--- src/rtl/prog_loader_pkg.sv ---
`default_nettype none
// ============================================================================
// Module   : prog_loader_pkg
// Brief    : Shared types and constants for the byte-stream program loader.
// Revision : 1.0 - initial release
// ============================================================================
package prog_loader_pkg;

    typedef enum logic [2:0] {
        IDLE   = 3'd0,
        LEN_LO = 3'd1,
        LEN_HI = 3'd2,
        DATA   = 3'd3,
        CSUM   = 3'd4,
        RUN    = 3'd5,
        ERR    = 3'd6
    } loader_state_t;

    localparam logic [7:0] MAGIC = 8'hA5;

    localparam int LED_BUSY      = 0;
    localparam int LED_DONE      = 1;
    localparam int LED_ERROR     = 2;
    localparam int LED_HEARTBEAT = 3;

    // States between the magic byte and the checksum byte.
    function automatic logic in_frame(loader_state_t s);
        return s inside {LEN_LO, LEN_HI, DATA, CSUM};
    endfunction

endpackage
`default_nettype wire

--- src/rtl/prog_loader_if.sv ---
`default_nettype none
// ============================================================================
// Module   : prog_loader_if
// Brief    : Byte-source, RAM-write and status bundle of the program loader.
// Revision : 1.0 - initial release
// ============================================================================
interface prog_loader_if #(
    parameter int DATA_WIDTH = 32,
    parameter int ADDR_WIDTH = 14
);
    logic [7:0]            rx_data;
    logic                  rx_valid;
    logic                  rx_ready;
    logic                  mem_we;
    logic [ADDR_WIDTH-1:0] mem_addr;
    logic [DATA_WIDTH-1:0] mem_wdata;
    logic                  cpu_reset;
    logic [3:0]            led;

    modport master (
        output rx_data, rx_valid,
        input  rx_ready, mem_we, mem_addr, mem_wdata, cpu_reset, led
    );

    modport slave (
        input  rx_data, rx_valid,
        output rx_ready, mem_we, mem_addr, mem_wdata, cpu_reset, led
    );
endinterface
`default_nettype wire

--- src/rtl/prog_loader_word_packer.sv ---
`default_nettype none
// ============================================================================
// Module   : word_packer
// Brief    : Assembles little-endian bytes into a word and flags the last byte.
// Revision : 1.0 - initial release
// ============================================================================
module word_packer #(
    parameter int DATA_WIDTH = 32
) (
    input  wire logic                  clk,
    input  wire logic                  rst,
    input  wire logic                  i_clear,
    input  wire logic                  i_valid,
    input  wire logic [7:0]            i_byte,
    output logic                       o_last,
    output logic [DATA_WIDTH-1:0]      o_word
);
    localparam int c_BPW = DATA_WIDTH / 8;
    localparam int c_CW  = (c_BPW > 1) ? $clog2(c_BPW) : 1;

    logic [c_CW-1:0]       r_cnt;
    logic [DATA_WIDTH-1:0] r_word;

    assign o_last = (r_cnt == c_CW'(c_BPW - 1));

    // Bytes enter at the top and shift down, so the first byte ends at bit 0.
    generate
        if (c_BPW > 1) begin : g_shift
            assign o_word = {i_byte, r_word[DATA_WIDTH-1:8]};
        end else begin : g_single
            assign o_word = i_byte;
        end
    endgenerate

    always_ff @(posedge clk) begin
        if (rst || i_clear) begin
            r_cnt  <= '0;
            r_word <= '0;
        end else if (i_valid) begin
            r_word <= o_word;
            r_cnt  <= o_last ? '0 : r_cnt + c_CW'(1);
        end
    end
endmodule
`default_nettype wire

--- src/rtl/prog_loader.sv ---
`default_nettype none
// ============================================================================
// Module   : prog_loader
// Brief    : Framed, checksummed byte-stream RAM loader holding the CPU in reset.
// Revision : 1.0 - initial release
// ============================================================================
module prog_loader
    import prog_loader_pkg::*;
#(
    parameter int DATA_WIDTH     = 32,
    parameter int ADDR_WIDTH     = 14,
    parameter int BASE_ADDR      = 0,
    parameter int TIMEOUT_CYCLES = 1_000_000
) (
    input  wire logic     clk,
    input  wire logic     reset,
    prog_loader_if.slave  bus
);
    localparam logic [31:0] c_MAX_WORDS = 32'((1 << ADDR_WIDTH) - BASE_ADDR);

    loader_state_t         r_state;
    loader_state_t         w_state_next;
    logic [15:0]           r_len;
    logic [16:0]           r_idx;
    logic [7:0]            r_csum;
    logic [31:0]           r_idle;
    logic                  r_mem_we;
    logic [ADDR_WIDTH-1:0] r_mem_addr;
    logic [DATA_WIDTH-1:0] r_mem_wdata;
    logic                  r_cpu_reset;
    logic [3:0]            r_led;

    logic                  w_accept;
    logic                  w_frame_start;
    logic                  w_timeout;
    logic [15:0]           w_len;
    logic [7:0]            w_csum_next;
    logic                  w_pack_valid;
    logic                  w_pack_last;
    logic [DATA_WIDTH-1:0] w_pack_word;

    assign w_accept      = bus.rx_valid;
    assign w_len         = {bus.rx_data, r_len[7:0]};
    assign w_csum_next   = r_csum + bus.rx_data;
    assign w_frame_start = w_accept && (bus.rx_data == MAGIC)
                           && ((r_state == IDLE) || (r_state == ERR));
    assign w_pack_valid  = w_accept && (r_state == DATA);

    generate
        if (TIMEOUT_CYCLES > 0) begin : g_timeout
            assign w_timeout = in_frame(r_state) && !w_accept
                               && (r_idle == 32'(TIMEOUT_CYCLES - 1));
        end else begin : g_no_timeout
            assign w_timeout = 1'b0;
        end
    endgenerate

    word_packer #(
        .DATA_WIDTH (DATA_WIDTH)
    ) u_packer (
        .clk     (clk),
        .rst     (reset),
        .i_clear (w_frame_start),
        .i_valid (w_pack_valid),
        .i_byte  (bus.rx_data),
        .o_last  (w_pack_last),
        .o_word  (w_pack_word)
    );

    always_comb begin
        w_state_next = r_state;
        case (r_state)
            IDLE, ERR: if (w_frame_start) w_state_next = LEN_LO;
            LEN_LO:    if (w_accept) w_state_next = LEN_HI;
            LEN_HI: begin
                if (w_accept) begin
                    if (32'(w_len) > c_MAX_WORDS) w_state_next = ERR;
                    else if (w_len == 16'd0)      w_state_next = CSUM;
                    else                          w_state_next = DATA;
                end
            end
            DATA: begin
                if (w_accept && w_pack_last && (r_idx + 17'd1 == {1'b0, r_len}))
                    w_state_next = CSUM;
            end
            CSUM:    if (w_accept) w_state_next = (w_csum_next == 8'h00) ? RUN : ERR;
            RUN:     w_state_next = RUN;
            default: w_state_next = IDLE;
        endcase
        if (w_timeout) w_state_next = ERR;
    end

    always_ff @(posedge clk) begin
        if (reset) begin
            r_state     <= IDLE;
            r_len       <= '0;
            r_idx       <= '0;
            r_csum      <= '0;
            r_idle      <= '0;
            r_mem_we    <= 1'b0;
            r_mem_addr  <= '0;
            r_mem_wdata <= '0;
            r_cpu_reset <= 1'b1;
            r_led       <= 4'b0000;
        end else begin
            r_state  <= w_state_next;
            r_mem_we <= 1'b0;

            if (w_frame_start) begin
                r_idx  <= '0;
                r_csum <= '0;
            end else if (in_frame(r_state) && w_accept) begin
                r_csum <= w_csum_next;
            end

            if (w_accept && (r_state == LEN_LO)) r_len <= {8'h00, bus.rx_data};
            if (w_accept && (r_state == LEN_HI)) r_len <= w_len;

            if (w_pack_valid && w_pack_last) begin
                r_mem_we               <= 1'b1;
                r_mem_addr             <= ADDR_WIDTH'(BASE_ADDR) + ADDR_WIDTH'(r_idx);
                r_mem_wdata            <= w_pack_word;
                r_idx                  <= r_idx + 17'd1;
                r_led[LED_HEARTBEAT]   <= ~r_led[LED_HEARTBEAT];
            end

            if (!in_frame(r_state) || w_accept) r_idle <= '0;
            else                                r_idle <= r_idle + 32'd1;

            // Status flags follow the state being entered so they line up with it.
            r_cpu_reset      <= (w_state_next != RUN);
            r_led[LED_BUSY]  <= in_frame(w_state_next);
            r_led[LED_DONE]  <= (w_state_next == RUN);
            r_led[LED_ERROR] <= (w_state_next == ERR);
        end
    end

    assign bus.rx_ready  = 1'b1;
    assign bus.mem_we    = r_mem_we;
    assign bus.mem_addr  = r_mem_addr;
    assign bus.mem_wdata = r_mem_wdata;
    assign bus.cpu_reset = r_cpu_reset;
    assign bus.led       = r_led;
endmodule
`default_nettype wire

--- src/flat_wrapper.sv ---
// flat-port wrapper written by rule: the top's interface ports become plain ports
module prog_loader_flat import prog_loader_pkg::*;
#(
    parameter int DATA_WIDTH     = 32,
    parameter int ADDR_WIDTH     = 14,
    parameter int BASE_ADDR      = 0,
    parameter int TIMEOUT_CYCLES = 1_000_000
)
  (clk, reset, bus_rx_data, bus_rx_valid, bus_rx_ready, bus_mem_we, bus_mem_addr, bus_mem_wdata, bus_cpu_reset, bus_led);
  prog_loader_if #(.DATA_WIDTH(DATA_WIDTH), .ADDR_WIDTH(ADDR_WIDTH)) bus_i ();
  input  wire logic clk;
  input  wire logic reset;
  input wire logic [$bits(bus_i.rx_data)-1:0] bus_rx_data;
  input wire logic [$bits(bus_i.rx_valid)-1:0] bus_rx_valid;
  output wire logic [$bits(bus_i.rx_ready)-1:0] bus_rx_ready;
  output wire logic [$bits(bus_i.mem_we)-1:0] bus_mem_we;
  output wire logic [$bits(bus_i.mem_addr)-1:0] bus_mem_addr;
  output wire logic [$bits(bus_i.mem_wdata)-1:0] bus_mem_wdata;
  output wire logic [$bits(bus_i.cpu_reset)-1:0] bus_cpu_reset;
  output wire logic [$bits(bus_i.led)-1:0] bus_led;
  assign bus_i.rx_data = bus_rx_data;
  assign bus_i.rx_valid = bus_rx_valid;
  assign bus_rx_ready = bus_i.rx_ready;
  assign bus_mem_we = bus_i.mem_we;
  assign bus_mem_addr = bus_i.mem_addr;
  assign bus_mem_wdata = bus_i.mem_wdata;
  assign bus_cpu_reset = bus_i.cpu_reset;
  assign bus_led = bus_i.led;
  prog_loader #(.DATA_WIDTH(DATA_WIDTH), .ADDR_WIDTH(ADDR_WIDTH), .BASE_ADDR(BASE_ADDR), .TIMEOUT_CYCLES(TIMEOUT_CYCLES)) u_core (.clk(clk), .reset(reset), .bus(bus_i));
endmodule
--- config.mk ---
export PLATFORM = asap7
export DESIGN_NAME = prog_loader_flat
export DESIGN_NICKNAME = d
export VERILOG_FILES = /design/src/rtl/prog_loader_pkg.sv /design/src/rtl/prog_loader_if.sv /design/src/rtl/prog_loader_word_packer.sv /design/src/rtl/prog_loader.sv /design/src/flat_wrapper.sv
export SDC_FILE = /design/constraint.sdc
export NUM_CORES = 1
export LEC_CHECK = 0
export BUFFER_PORTS_ARGS = -buffer_cell BUFx2_ASAP7_75t_R
export CAP_MARGIN = 10
export CORE_MARGIN = 0.75
export CORE_UTILIZATION = 62
export CORNER = TC
export CTS_BUF_LIST = BUFx8_ASAP7_75t_R
export DETAILED_ROUTE_END_ITERATION = 12
export PLACE_DENSITY = 0.8
export SLEW_MARGIN = 20
export SYNTH_ARGS = -nofsm -noshare
export SYNTH_HDL_FRONTEND = slang
export SYNTH_SLANG_ARGS = --single-unit
export TNS_END_PERCENT = 100
--- constraint.sdc ---
# times in ps, capacitances in fF
create_clock -name clk -period 660 [get_ports clk]
set_clock_uncertainty 5 [all_clocks]
set_input_delay 132 -clock clk [delete_from_list [all_inputs] [get_ports clk]]
set_output_delay 132 -clock clk [all_outputs]
set_load 5 [all_outputs]
==> impl_summary.md, run 1 <==
Worst setup path
The worst flop-to-flop path startpoint is u_core.r_idle[0]. The largest fanout on the critical path is 8. The worst path arrival time is 607 ps.

The reg-to-reg critical path endpoint is u_core.r_idle[31]. The length in cells of the worst reg-to-reg path is 9. STA puts the critical path data required time at 704 ps. The type of the setup path with the least slack is register to register. The worst setup path is launched from a register. Setup slack on the worst reg-to-reg path comes out at 97 ps.

The worst setup path is captured at a register.

Synthesis
After synthesis, the largest area contributor takes up 40.1% of total cell area. For this run, the number of Yosys warnings is 1. Sorting the synthesized cells by area gives the leading types as DFFHQNx1_ASAP7_75t_R, OA211x2_ASAP7_75t_R, NAND2x1_ASAP7_75t_R, INVx1_ASAP7_75t_R, OR3x1_ASAP7_75t_R. The register area share after synthesis is 40.1%. The mean post-synth cell area is 0.127 um2.

Among all flip-flop cells after synthesis, the most frequent one is DFFHQNx1_ASAP7_75t_R. DFFHQNx1_ASAP7_75t_R is the most common cell in the netlist. Summed over all instances, the cell type with the most area after synthesis is DFFHQNx1_ASAP7_75t_R. The cell count after synthesis came out at roughly 900. The number of unique standard cell types used by synthesis is 35.

The commonest cells after synthesis are DFFHQNx1_ASAP7_75t_R, INVx1_ASAP7_75t_R, OA211x2_ASAP7_75t_R, NAND2x1_ASAP7_75t_R, BUFx2_ASAP7_75t_R. The mapped netlist covers 112 um2. The net count after synthesis is 893. After synthesis, the share of flip-flops with an asynchronous set or reset is 0%. The synthesized design contains 154 register bits.

Min path
For hold timing, the worst endpoint is u_core.r_idle[4]. In this run the most critical hold path is launched from u_core.r_idle[4]. Along the worst hold path, the cell count comes to 2. The min-delay analysis places its worst path in the category register to register.

Final layout
For this run, the number of standard cells in the final layout without fillers is 1016. The final layout net count is just over 900. The finished layout cell area is 121 um2. The antenna diode instance count is 0.

The area added between synthesis and finish is 7.79%. Of the cells placed in the final design, the portion with a size suffix greater than 1 is 31.9%.

STA
The final critical path time including I/O delays and setup is 563 ps. The worst-case headroom to the max-slew limit is 33.0%. The final clock period utilization by the worst path is 85.3%. Setup repair after global routing left no endpoint under its margin.

The number of hold-slack violations in the final timing report is 0. The upper clock frequency limit is 1780 MHz. Setup total negative slack on the finished layout was measured at 0 ps. The post-layout worst setup margin is just under 100 ps. Setup violations remaining at the end of the flow were counted as 0.

The slew at the pin closest to its max-slew limit is 215 ps. The number of slew-limit violations in the final report is 0.

Clocking
The H-tree was split into 4 levels. The later pin in the worst-skew pair is clocked with a latency of approximately 64 ps. The buffer depth of the longest clock path is 2. TritonCTS built the clock tree. Buffers added to address setup during post-CTS repair amount to 0.

The clock net sink count is 154. Hold repair after CTS inserted 0 buffers. The cell at the root of the clock tree is BUFx8_ASAP7_75t_R. Gates resized during post-CTS repair numbered 0.

The clock slew seen by the registers of the worst setup and hold paths is 18 ps. Counting the buffers created by CTS gives 17.

Global routing
Entering global routing, the biggest net connects 67 pins. Global routing consumed, over all layers together, 10.9% of the routing resources. The number of global-route vias before repair is just over 7000.

The first global-routing pass estimated between 3 and 4 mm of wire. The sum of overflow across all layers after global routing is 0.

Outcome
The flow ran to the end, and the final reports show no timing, DRC or antenna violations.

Power
For this design the static power due to leakage is 0.119 uW. For this design the ratio of total power to cell area is 4270 nW/um2. The maximum vdd drop is 1.68 mV.

Route
The residual DRC count is 0. The length of the first detailed-routing pass in iterations is 4. Detailed routing inserted a total of 7776 vias. The count of nets left with antenna violations once routing finished came out at 0. The post-detailed-routing wire length is 1.99 mm.

Using the TritonRoute via totals, the vias-per-cell ratio works out to between 7 and 8. The first routing iteration left 232 violations. The wire length per cell is 1.96 um.

Die
The top-level port count is 64. The floorplan die width is 14.9 um. Once the floorplan was initialized, standard cells occupied 63.2% of the core.

The floorplan step defined a die boundary enclosing 223 um2. In this run the vertical extent of the chip is 14.9 um. After floorplanning, the core was divided into approximately 50 placement rows. The core region is 177 um2.

Place
The cell area reported after detailed placement is 115 um2. At the end of routability-driven placement, the weighted congestion stood at about 0.60. The placed wire-length estimate after detailed placement is roughly 1.4 mm.

The port buffer count is between 60 and 70. After detailed placement, the design holds a cell count of ~1000. The setup slack after placement is 86.1 ps.

Run
The count of max-cap constraint violations is 0.
==> registers in the layout, summed over array words and instances (netlist names) <==
signal and cells:
u_core.u_packer.r_word 24, u_core.r_csum 8, u_core.bus.cpu_reset 1, u_core.r_len 16, u_core.u_packer.r_cnt 2, u_core.r_idx 17
u_core.bus.led 4, u_core.bus.mem_addr 14, u_core.r_state 3, u_core.bus.mem_wdata 32, u_core.r_idle 32, u_core.bus.mem_we 1
==> cell type report <==
class | instances | area [um2]
Tie cell | 1 | 0.0437
Tap cell | 98 | 2.86
Inverter | 127 | 5.55
Sequential cell | 154 | 44.9
Clock buffer | 18 | 3.15
Fill cell | 864 | 56.5
Multi-Input combinational cell | 536 | 56.9
Timing Repair Buffer | 68 | 5.22
Clock inverter | 14 | 2.03
==> layer usage <==
| layer | share of wire (%) | wire length [um] | global-route usage [%] | vias up |
|---|---|---|---|---|
| M3 | 49 | 984 | 22.0 | 473 |
| M7 | 0 | 0 | 0 | - |
| M1 | - | - | - | 3037 |
| M2 | 39 | 785 | 25.8 | 4200 |
| M4 | 9.1 | 182 | 2.82 | 66 |
| M6 | 0 | 0 | 0 | 0 |
| M5 | 2.1 | 41 | 2.54 | 0 |
==> power breakdown <==
part	leakage [uW]	switching (uW)	internal, uW
logic	0.0793	11.6	6.23
registers	0.0337	1.13	277
clock network	0.00599	115	105
total	0.119	128	388
==> cells by family (layout without fill, tap and decap cells) <==
logic type,Yosys count,count (layout),synth area share [%]
buffers and inverters,189,227,9.01
xor gates and xnor gates,38,38,5.44
other,1,1,0.0391
adders and majority gates,6,6,0.833
and+or+nand+nor,282,282,23.0
DFF,154,154,40.1
AOI/OAI and AO/OA,210,210,21.5
==> per-stage QoR <==
stage	total power, uW	hold WS (ps)	util, %
finish	516	61.3	68.1
global route	526	62.1	68.1
floorplan	304	58.5	-
CTS	517	61.1	68.0
detailed placement	306	61.0	65.0
global placement	306	59.9	65.0
==> worst max-delay path by stage <==
stage | startpoint | endpoint | slack (ps)
finish | u_core.r_idle[0] | u_core.r_idle[31] | 97
detailed placement | bus_rx_data[0] | u_core.bus.led[0] | 86
CTS | u_core.r_idle[0] | u_core.r_idle[31] | 101
global route | u_core.r_idle[0] | u_core.r_idle[31] | 87
floorplan | bus_rx_data[0] | u_core.bus.led[0] | 110
global placement | bus_rx_data[0] | u_core.bus.led[0] | 94
==> cell usage in the layout (no fill, tap or decap), types with 2 or more instances in the layout <==
cell / netlist / layout
NAND3x1_ASAP7_75t_R: 3 / 3
XNOR2x2_ASAP7_75t_R: 21 / 21
AO221x1_ASAP7_75t_R: 7 / 7
NAND2x1_ASAP7_75t_R: 86 / 86
INVx5_ASAP7_75t_R: 0 / 5
INVx3_ASAP7_75t_R: 0 / 4
INVx1_ASAP7_75t_R: 127 / 127
AOI21x1_ASAP7_75t_R: 17 / 17
OR3x1_ASAP7_75t_R: 56 / 56
OR4x1_ASAP7_75t_R: 19 / 19
AOI211x1_ASAP7_75t_R: 3 / 3
MAJx2_ASAP7_75t_R: 4 / 4
BUFx8_ASAP7_75t_R: 0 / 18
NOR2x1_ASAP7_75t_R: 12 / 12
AND4x1_ASAP7_75t_R: 5 / 5
DFFHQNx1_ASAP7_75t_R: 154 / 154
CKINVDCx6p67_ASAP7_75t_R: 0 / 2
XOR2x2_ASAP7_75t_R: 17 / 17
OR5x1_ASAP7_75t_R: 9 / 9
OR2x2_ASAP7_75t_R: 19 / 19
OA211x2_ASAP7_75t_R: 87 / 87
AO211x2_ASAP7_75t_R: 2 / 2
BUFx6f_ASAP7_75t_R: 0 / 3
AOI22x1_ASAP7_75t_R: 2 / 2
FAx1_ASAP7_75t_R: 2 / 2
BUFx3_ASAP7_75t_R: 1 / 3
NOR3x1_ASAP7_75t_R: 3 / 3
OAI21x1_ASAP7_75t_R: 14 / 14
AO21x1_ASAP7_75t_R: 46 / 46
BUFx2_ASAP7_75t_R: 61 / 62
AO32x1_ASAP7_75t_R: 4 / 4
AO22x1_ASAP7_75t_R: 12 / 12
AND5x1_ASAP7_75t_R: 3 / 3
AND3x1_ASAP7_75t_R: 39 / 39
AND2x2_ASAP7_75t_R: 28 / 28
OA21x2_ASAP7_75t_R: 13 / 13
==> critical path, stage by stage (launching register included) <==
cell	delay, ps
DFFHQNx1_ASAP7_75t_R	68
OR5x1_ASAP7_75t_R	60
OR4x1_ASAP7_75t_R	66
OR3x1_ASAP7_75t_R	53
OR5x1_ASAP7_75t_R	66
OR5x1_ASAP7_75t_R	66
OR4x1_ASAP7_75t_R	57
OR4x1_ASAP7_75t_R	48
XOR2x2_ASAP7_75t_R	36
AND2x2_ASAP7_75t_R	19
(Power assumes the default switching activity.)
==> run 2: changes to the inputs <==
- CELL_PAD_IN_SITES_DETAIL_PLACEMENT: not set -> 1
- CELL_PAD_IN_SITES_GLOBAL_PLACEMENT: not set -> 2
- CORE_UTILIZATION: 62 -> 41
- PLACE_DENSITY: 0.8 -> 0.79
==> impl_summary.md, run 2 (synthesized netlist as in run 1, its figures left out) <==
Place
The placed wire-length estimate after detailed placement is 1.67 mm (+19%). The final weighted congestion in routability-driven placement is 0.557 (-7.7%). The cell area reported after detailed placement came to 116 um2 (+0.96%). The setup slack after placement is 83.8 ps (-2.31 ps). The port buffer count was 62 (unchanged).

Worst setup path
The type of the setup path with the least slack is register to register. The total number of cells along the worst setup path is 9 (unchanged). The length in cells of the worst reg-to-reg path came to 9 (unchanged). The worst path arrival time is 612 ps (+5 ps). The count of buffer and inverter cells on the critical path is 0 (unchanged). The largest fanout on the critical path is 8 (unchanged). The delay of the slowest critical-path stage is 70 ps (about the same). Grouping stages by cell kind, the critical path spends the most delay in simple AND/OR/NAND/NOR gates.

In this run the critical register-to-register path is launched from u_core.r_idle[0]. The worst setup path is launched from a register. The reg-to-reg critical path endpoint is u_core.r_idle[31]. The worst setup path is captured at a register.

The worst-case register-to-register setup slack is 93 ps (-4 ps). The worst path required time is 705 ps (about the same). In this run the worst setup path begins at u_core.r_idle[0].

The destination of the critical timing path is u_core.r_idle[31]. For this design, the slowest cell found on the critical path is DFFHQNx1_ASAP7_75t_R. Walking the worst path, the cells encountered are OR5x1 -> OR4x1 -> OR3x1 -> OR5x1 -> OR5x1 -> OR4x1 -> OR4x1 -> XOR2x2 -> AND2x2.

STA
The slew at the pin closest to its max-slew limit was 226 ps (+11.7 ps). Setup repair after global routing left no endpoint under its margin. The final total negative setup slack is 0 ps (unchanged). The number of hold-slack violations in the final timing report is 0 (unchanged). The upper clock frequency limit came to 1760 MHz (-0.70%). The worst hold slack is 61.6 ps (+0.284 ps).

The final critical path time including I/O delays and setup is 567 ps (+3.96 ps). The number of failing setup endpoints in the final timing report is 0 (unchanged). The worst-case headroom to the max-slew limit was 29.3% (-3.7 points). The final clock period utilization by the worst path is 85.9% (+0.60 points). The post-layout worst setup margin was 93.3 ps (-3.96 ps). The number of slew-limit violations in the final report is 0 (unchanged).

Final layout
The antenna diode instance count is 0 (unchanged). The library cells used most frequently in the layout, excluding fill and tap cells, are DFFHQNx1_ASAP7_75t_R, INVx1_ASAP7_75t_R, OA211x2_ASAP7_75t_R. The fraction of layout cells with a size suffix above 1 is 32.1% (+0.15 points). The count of fill cells added during filler insertion is 1664 (+93%).

The finished layout cell area was 122 um2 (+1.3%). The final layout net count came to 920 (+0.22%). Leaving out fill and tap cells, the most frequent cell in the layout is DFFHQNx1_ASAP7_75t_R.

The combined flip-flop and latch cell area is 44.9 um2 (unchanged). From synthesis to final layout, the design area changed by 9.15%. The area taken by multi-input logic gates was 56.9 um2 (unchanged).

Clocking
The clock slew seen by the registers of the worst setup and hold paths came to 21 ps (+3 ps). The number of H-tree levels was 4 (unchanged). The cell at the root of the clock tree is BUFx8_ASAP7_75t_R. The clock tree from TritonCTS is done. The post-CTS setup buffer count was 0 (unchanged). The number of buffers added by the clock tree synthesis step is 17 (unchanged). The clock net sink count is 154 (unchanged). The clock latency on the worst-skew pair is 66 ps (+2 ps). The post-cts hold buffer count is 0 (unchanged).

The post-cts resize count was 0 (unchanged). The buffer depth of the longest clock path came to 2 (unchanged).

Route
The residual DRC count came to 0 (unchanged). The routed via count came to 7647 (-1.7%). The number of antenna-violating nets in the routed design is 0 (unchanged). The length of the first detailed-routing pass in iterations came to 4 (unchanged).

The post-detailed-routing wire length is 2.32 mm (+16%). The routed via count divided by cell count is 7.35 (-3.9%). The wire length per cell is 2.23 um (+14%). The number of DRC violations after detailed-routing iteration 0 came to 204 (-12%).

Min path
In this run the most critical hold path is launched from u_core.bus.mem_addr[12]. The tightest min-delay check is of the register to register type.

Die
The number of standard-cell rows in the floorplan came to 60 (+22%). The top-level port count came to 64 (unchanged). The y dimension of the die is 18.0 um (+21%). The initial core utilization is 42.0% (-21 points).

The core outline area is 267 um2 (+51%). The die area was 325 um2 (+46%). The floorplan die width was 18.0 um (+21%).

Outcome
The run finished with clean final reports.

Global routing
The number of global-route vias before repair is 7448 (+5.4%). The overall routing resource usage is 8.70% (-2.2 points). The sum of overflow across all layers after global routing is 0 (unchanged). The wire length of the first global-routing pass is 3.70 mm (+14%). The pin count of the biggest net entering global routing is 46 (-31%).

Power
The power per cell area was 4340 nW/um2 (+1.7%). The static leakage power is 0.120 uW (+0.77%). The maximum vdd drop is 2.35 mV (+40%).

Run
The count of max-cap constraint violations was 0 (unchanged).
[run 2: layout make-up]
cell class | instances | area share, %
Tie cell | 1 | 0.0358
Inverter | 127 | 4.54
Tap cell | 120 | 2.86
Clock inverter | 13 | 2.10
Multi-Input combinational cell | 536 | 46.6
Timing Repair Buffer | 70 | 4.41
Clock buffer | 19 | 2.72
Sequential cell | 154 | 36.7
[run 2: routing by layer]
layer	up-vias	track usage, %	wire [um]
M7	-	0	0
M6	0	0	0
M5	0	1.85	46
M4	54	1.97	117
M3	263	17.6	1140
M2	4289	21.0	1020
M1	3041	-	-
[run 2: worst register-to-register path, stage delays in order, from the launching register on]
cell and delay [ps]:
DFFHQNx1_ASAP7_75t_R 70, OR5x1_ASAP7_75t_R 62, OR4x1_ASAP7_75t_R 65, OR3x1_ASAP7_75t_R 53, OR5x1_ASAP7_75t_R 67, OR5x1_ASAP7_75t_R 66, OR4x1_ASAP7_75t_R 59, OR4x1_ASAP7_75t_R 49
XOR2x2_ASAP7_75t_R 36, AND2x2_ASAP7_75t_R 19
[run 2: power by group]
| part | switching (uW) | internal [uW] | leakage (uW) |
|---|---|---|---|
| Clock | 124 | 112 | 0.00649 |
| Sequential | 1.19 | 276 | 0.0337 |
| Combinational | 12.1 | 6.24 | 0.0797 |
| Total | 137 | 394 | 0.120 |
[run 2: how the worst min path moves through the flow]
stage               slack [ps]                       to  depth (start not counted)
CTS                         61         u_core.r_idle[4]                          2
floorplan                   58         u_core.r_idle[4]                          2
global route                64         u_core.r_idle[4]                          2
detailed placement          61         u_core.r_idle[4]                          2
finish                      62  u_core.bus.mem_addr[12]                          2
global placement            60         u_core.r_idle[4]                          2
[run 2: metrics by stage]
step / instances / power, uW / util (%)
floorplan: 880 / 304 / -
global placement: 1006 / 306 / 43.5
finish: 1040 / 531 / 45.8
detailed placement: 1008 / 307 / 43.6
global route: 1040 / 542 / 45.8
CTS: 1040 / 534 / 45.8
==> run 3: changes to the inputs <==
- MAX_ROUTING_LAYER: not set -> M5
==> impl_summary.md, run 3 (synthesized netlist as in run 1, its figures left out) <==
STA
The number of hold-slack violations in the final timing report is 0 (unchanged). The number of failing setup endpoints in the final timing report came to 0 (unchanged). The final clock period utilization by the worst path is 85.7% (-0.14 points). The upper clock frequency limit is 1770 MHz (+0.16%). The worst hold slack is 61.9 ps (+0.357 ps).

Setup repair after global routing left no endpoint under its margin. The final critical path time including I/O delays and setup is 566 ps (-0.909 ps). The worst-case headroom to the max-slew limit is 28.1% (-1.2 points). The slew at the pin closest to its max-slew limit was 230 ps (+3.97 ps). The number of slew-limit violations in the final report came to 0 (unchanged). The final total negative setup slack came to 0 ps (unchanged).

Place
The final weighted congestion in routability-driven placement is 0.597 (+7.2%). The placed wire-length estimate after detailed placement came to 1.68 mm (+0.25%). The cell area reported after detailed placement is 116 um2 (unchanged). The port buffer count was 62 (unchanged).

Worst setup path
The delay of the slowest critical-path stage was 70 ps (about the same). The worst setup path is captured at a register. The cell family with the largest share of critical-path delay is simple AND/OR/NAND/NOR gates. In this run the worst setup path begins at u_core.r_idle[0]. The worst path arrival time is 612 ps (about the same). The launching element type of the critical path is a register. The critical path is of the register to register type. Walking the worst path, the cells encountered are OR5x1 -> OR4x1 -> OR3x1 -> OR5x1 -> OR5x1 -> OR4x1 -> OR4x1 -> XOR2x2 -> AND2x2. The startpoint identified for the worst register-to-register timing path is u_core.r_idle[0]. The worst path required time is 706 ps (about the same). The largest fanout on the critical path is 8 (unchanged).

The cell with the largest stage delay on the worst path is DFFHQNx1_ASAP7_75t_R. The count of buffer and inverter cells on the critical path is 0 (unchanged).

Power
The combinational fraction of design power is 3.5% (about the same). The static leakage power came to 0.119 uW (-0.37%). The sequential group share of total power came to 53.2% (+1.0 points). The power per cell area came to 4260 nW/um2 (-2.0%).

The fraction of power spent switching nets is 26.2% (+0.39 points). The portion of total power attributed to the clock network is 43.3% (-1.1 points). The switching component of the power was 137 uW (-0.42%). The maximum vdd drop is 1.54 mV (-34%). The post-layout total power is 521 uW (-1.9%). The cell internal power dissipation came to 384 uW (-2.4%).

Final layout
The area added between synthesis and finish was 9.26% (about the same). The antenna diode instance count is 0 (unchanged). The library cell used most frequently in the layout, excluding fill and tap cells, is DFFHQNx1_ASAP7_75t_R. Leaving out fill and tap cells, the most frequent cells in the layout are DFFHQNx1_ASAP7_75t_R, INVx1_ASAP7_75t_R, OA211x2_ASAP7_75t_R.

The final layout net count is 920 (unchanged). The finished layout cell area is 122 um2 (about the same). The final cell utilization of the core came to 45.9% (about the same).

The fraction of layout cells with a size suffix above 1 is 32.0% (-0.074 points).

Global routing
The number of global-route vias before repair is 7416 (-0.43%). The wire length of the first global-routing pass is 3.66 mm (-1.1%). The sum of overflow across all layers after global routing is 0 (unchanged).

The pin count of the biggest net entering global routing came to 46 (unchanged). The most used routing layer in global routing is M2. The routing usage on M2 is 20.9% (-0.10 points). The global routing usage on M4 is 2.13% (+0.16 points). The overall routing resource usage is 11.3% (+2.6 points). The global routing usage on M3 is 17.4% (-0.23 points).

Route
The number of DRC violations after detailed-routing iteration 0 is 238 (+17%). The routed via count divided by cell count is 7.38 (+0.42%). The wire length per cell was 2.22 um (-0.25%). The routed via count is 7672 (+0.33%).

The number of antenna-violating nets in the routed design is 0 (unchanged). The length of the first detailed-routing pass in iterations is 4 (unchanged). The post-detailed-routing wire length is 2.31 mm (-0.34%). The residual DRC count was 0 (unchanged).

Outcome
The flow ran to the end, and the final reports show no timing, DRC or antenna violations.

Clocking
The clock net sink count is 154 (unchanged). The clock latency on the worst-skew pair came to 66 ps (about the same). The post-cts resize count came to 0 (unchanged). The post-CTS setup buffer count was 0 (unchanged). The cell at the root of the clock tree is BUFx8_ASAP7_75t_R. The buffer depth of the longest clock path is 2 (unchanged). The number of H-tree levels is 4 (unchanged). The clock tree from TritonCTS is done. The clock slew seen by the registers of the worst setup and hold paths is 21 ps (about the same). The number of buffers added by the clock tree synthesis step is 17 (unchanged).

The post-cts hold buffer count is 0 (unchanged).

Die
The y dimension of the die is 18.0 um (unchanged). The core outline area is 267 um2 (unchanged). The die area is 325 um2 (unchanged). The top-level port count is 64 (unchanged). The floorplan die width is 18.0 um (unchanged). The number of standard-cell rows in the floorplan was 60 (unchanged).

The initial core utilization was 42.0% (unchanged).

Min path
The startpoint identified for the worst hold timing path is u_core.bus.mem_addr[12]. The tightest min-delay check is of the register to register type.

Run
The count of max-cap constraint violations is 0 (unchanged).
-- run 3: cell count changes in the layout (fill, tap and decap cells not counted), moves of 2 or more --
cell / before / now
INVx6_ASAP7_75t_R: 1 / 3
CKINVDCx5p33_ASAP7_75t_R: 3 / 5
INVx5_ASAP7_75t_R: 4 / 0
BUFx8_ASAP7_75t_R: 19 / 17
-- run 3: power by group through the flow --
stage                     Sequential (uW)  Clock, uW  Combinational, uW
after detailed placement              288          0               18.4
after global routing                  277        236               19.3
after floorplan                       287          0               16.4
final                                 277        225               18.3
after global placement                288          0               18.1
after CTS                             277        229               18.5
-- run 3: layout make-up --
type,instances,area [um2]
Clock buffer,17,2.97
Clock inverter,14,3.03
Fill cell,1705,144
Inverter,127,5.55
Multi-Input combinational cell,536,56.9
Sequential cell,154,44.9
Tap cell,120,3.50
Tie cell,1,0.0437
Timing Repair Buffer,70,5.39
-- run 3: worst reg2reg max path, delay by kind of cell, from the launching register on --
| kind | cells | stage delay [ps] |
|---|---|---|
| AND/OR/NAND/NOR | 8 | 439 |
| XOR/XNOR | 1 | 37 |
| flip-flops | 1 | 70 |
-- run 3: final timing paths --
| path | end | slack (ps) | cells past startpoint |
|---|---|---|---|
| worst max-delay path | u_core.r_idle[31] | 94 | 9 |
| worst min-delay path | u_core.bus.mem_addr[12] | 62 | 2 |
| worst max register to register | u_core.r_idle[31] | 94 | 9 |
| worst min register to register | u_core.bus.mem_addr[12] | 62 | 2 |
-- run 3: metrics by stage --
step                      setup slack, ps  std cells
after floorplan                       110        880
after global placement               90.0       1006
after detailed placement             82.5       1008
after CTS                            96.5       1039
after global routing                 78.0       1039
final                                94.2       1039
-- run 3: routing by layer --
| metal | wire length [um] | up-vias |
|---|---|---|
| M1 | - | 3040 |
| M2 | 1020 | 4311 |
| M3 | 1140 | 264 |
| M4 | 103 | 57 |
| M5 | 51 | 0 |
| M6 | 0 | 0 |
| M7 | 0 | - |
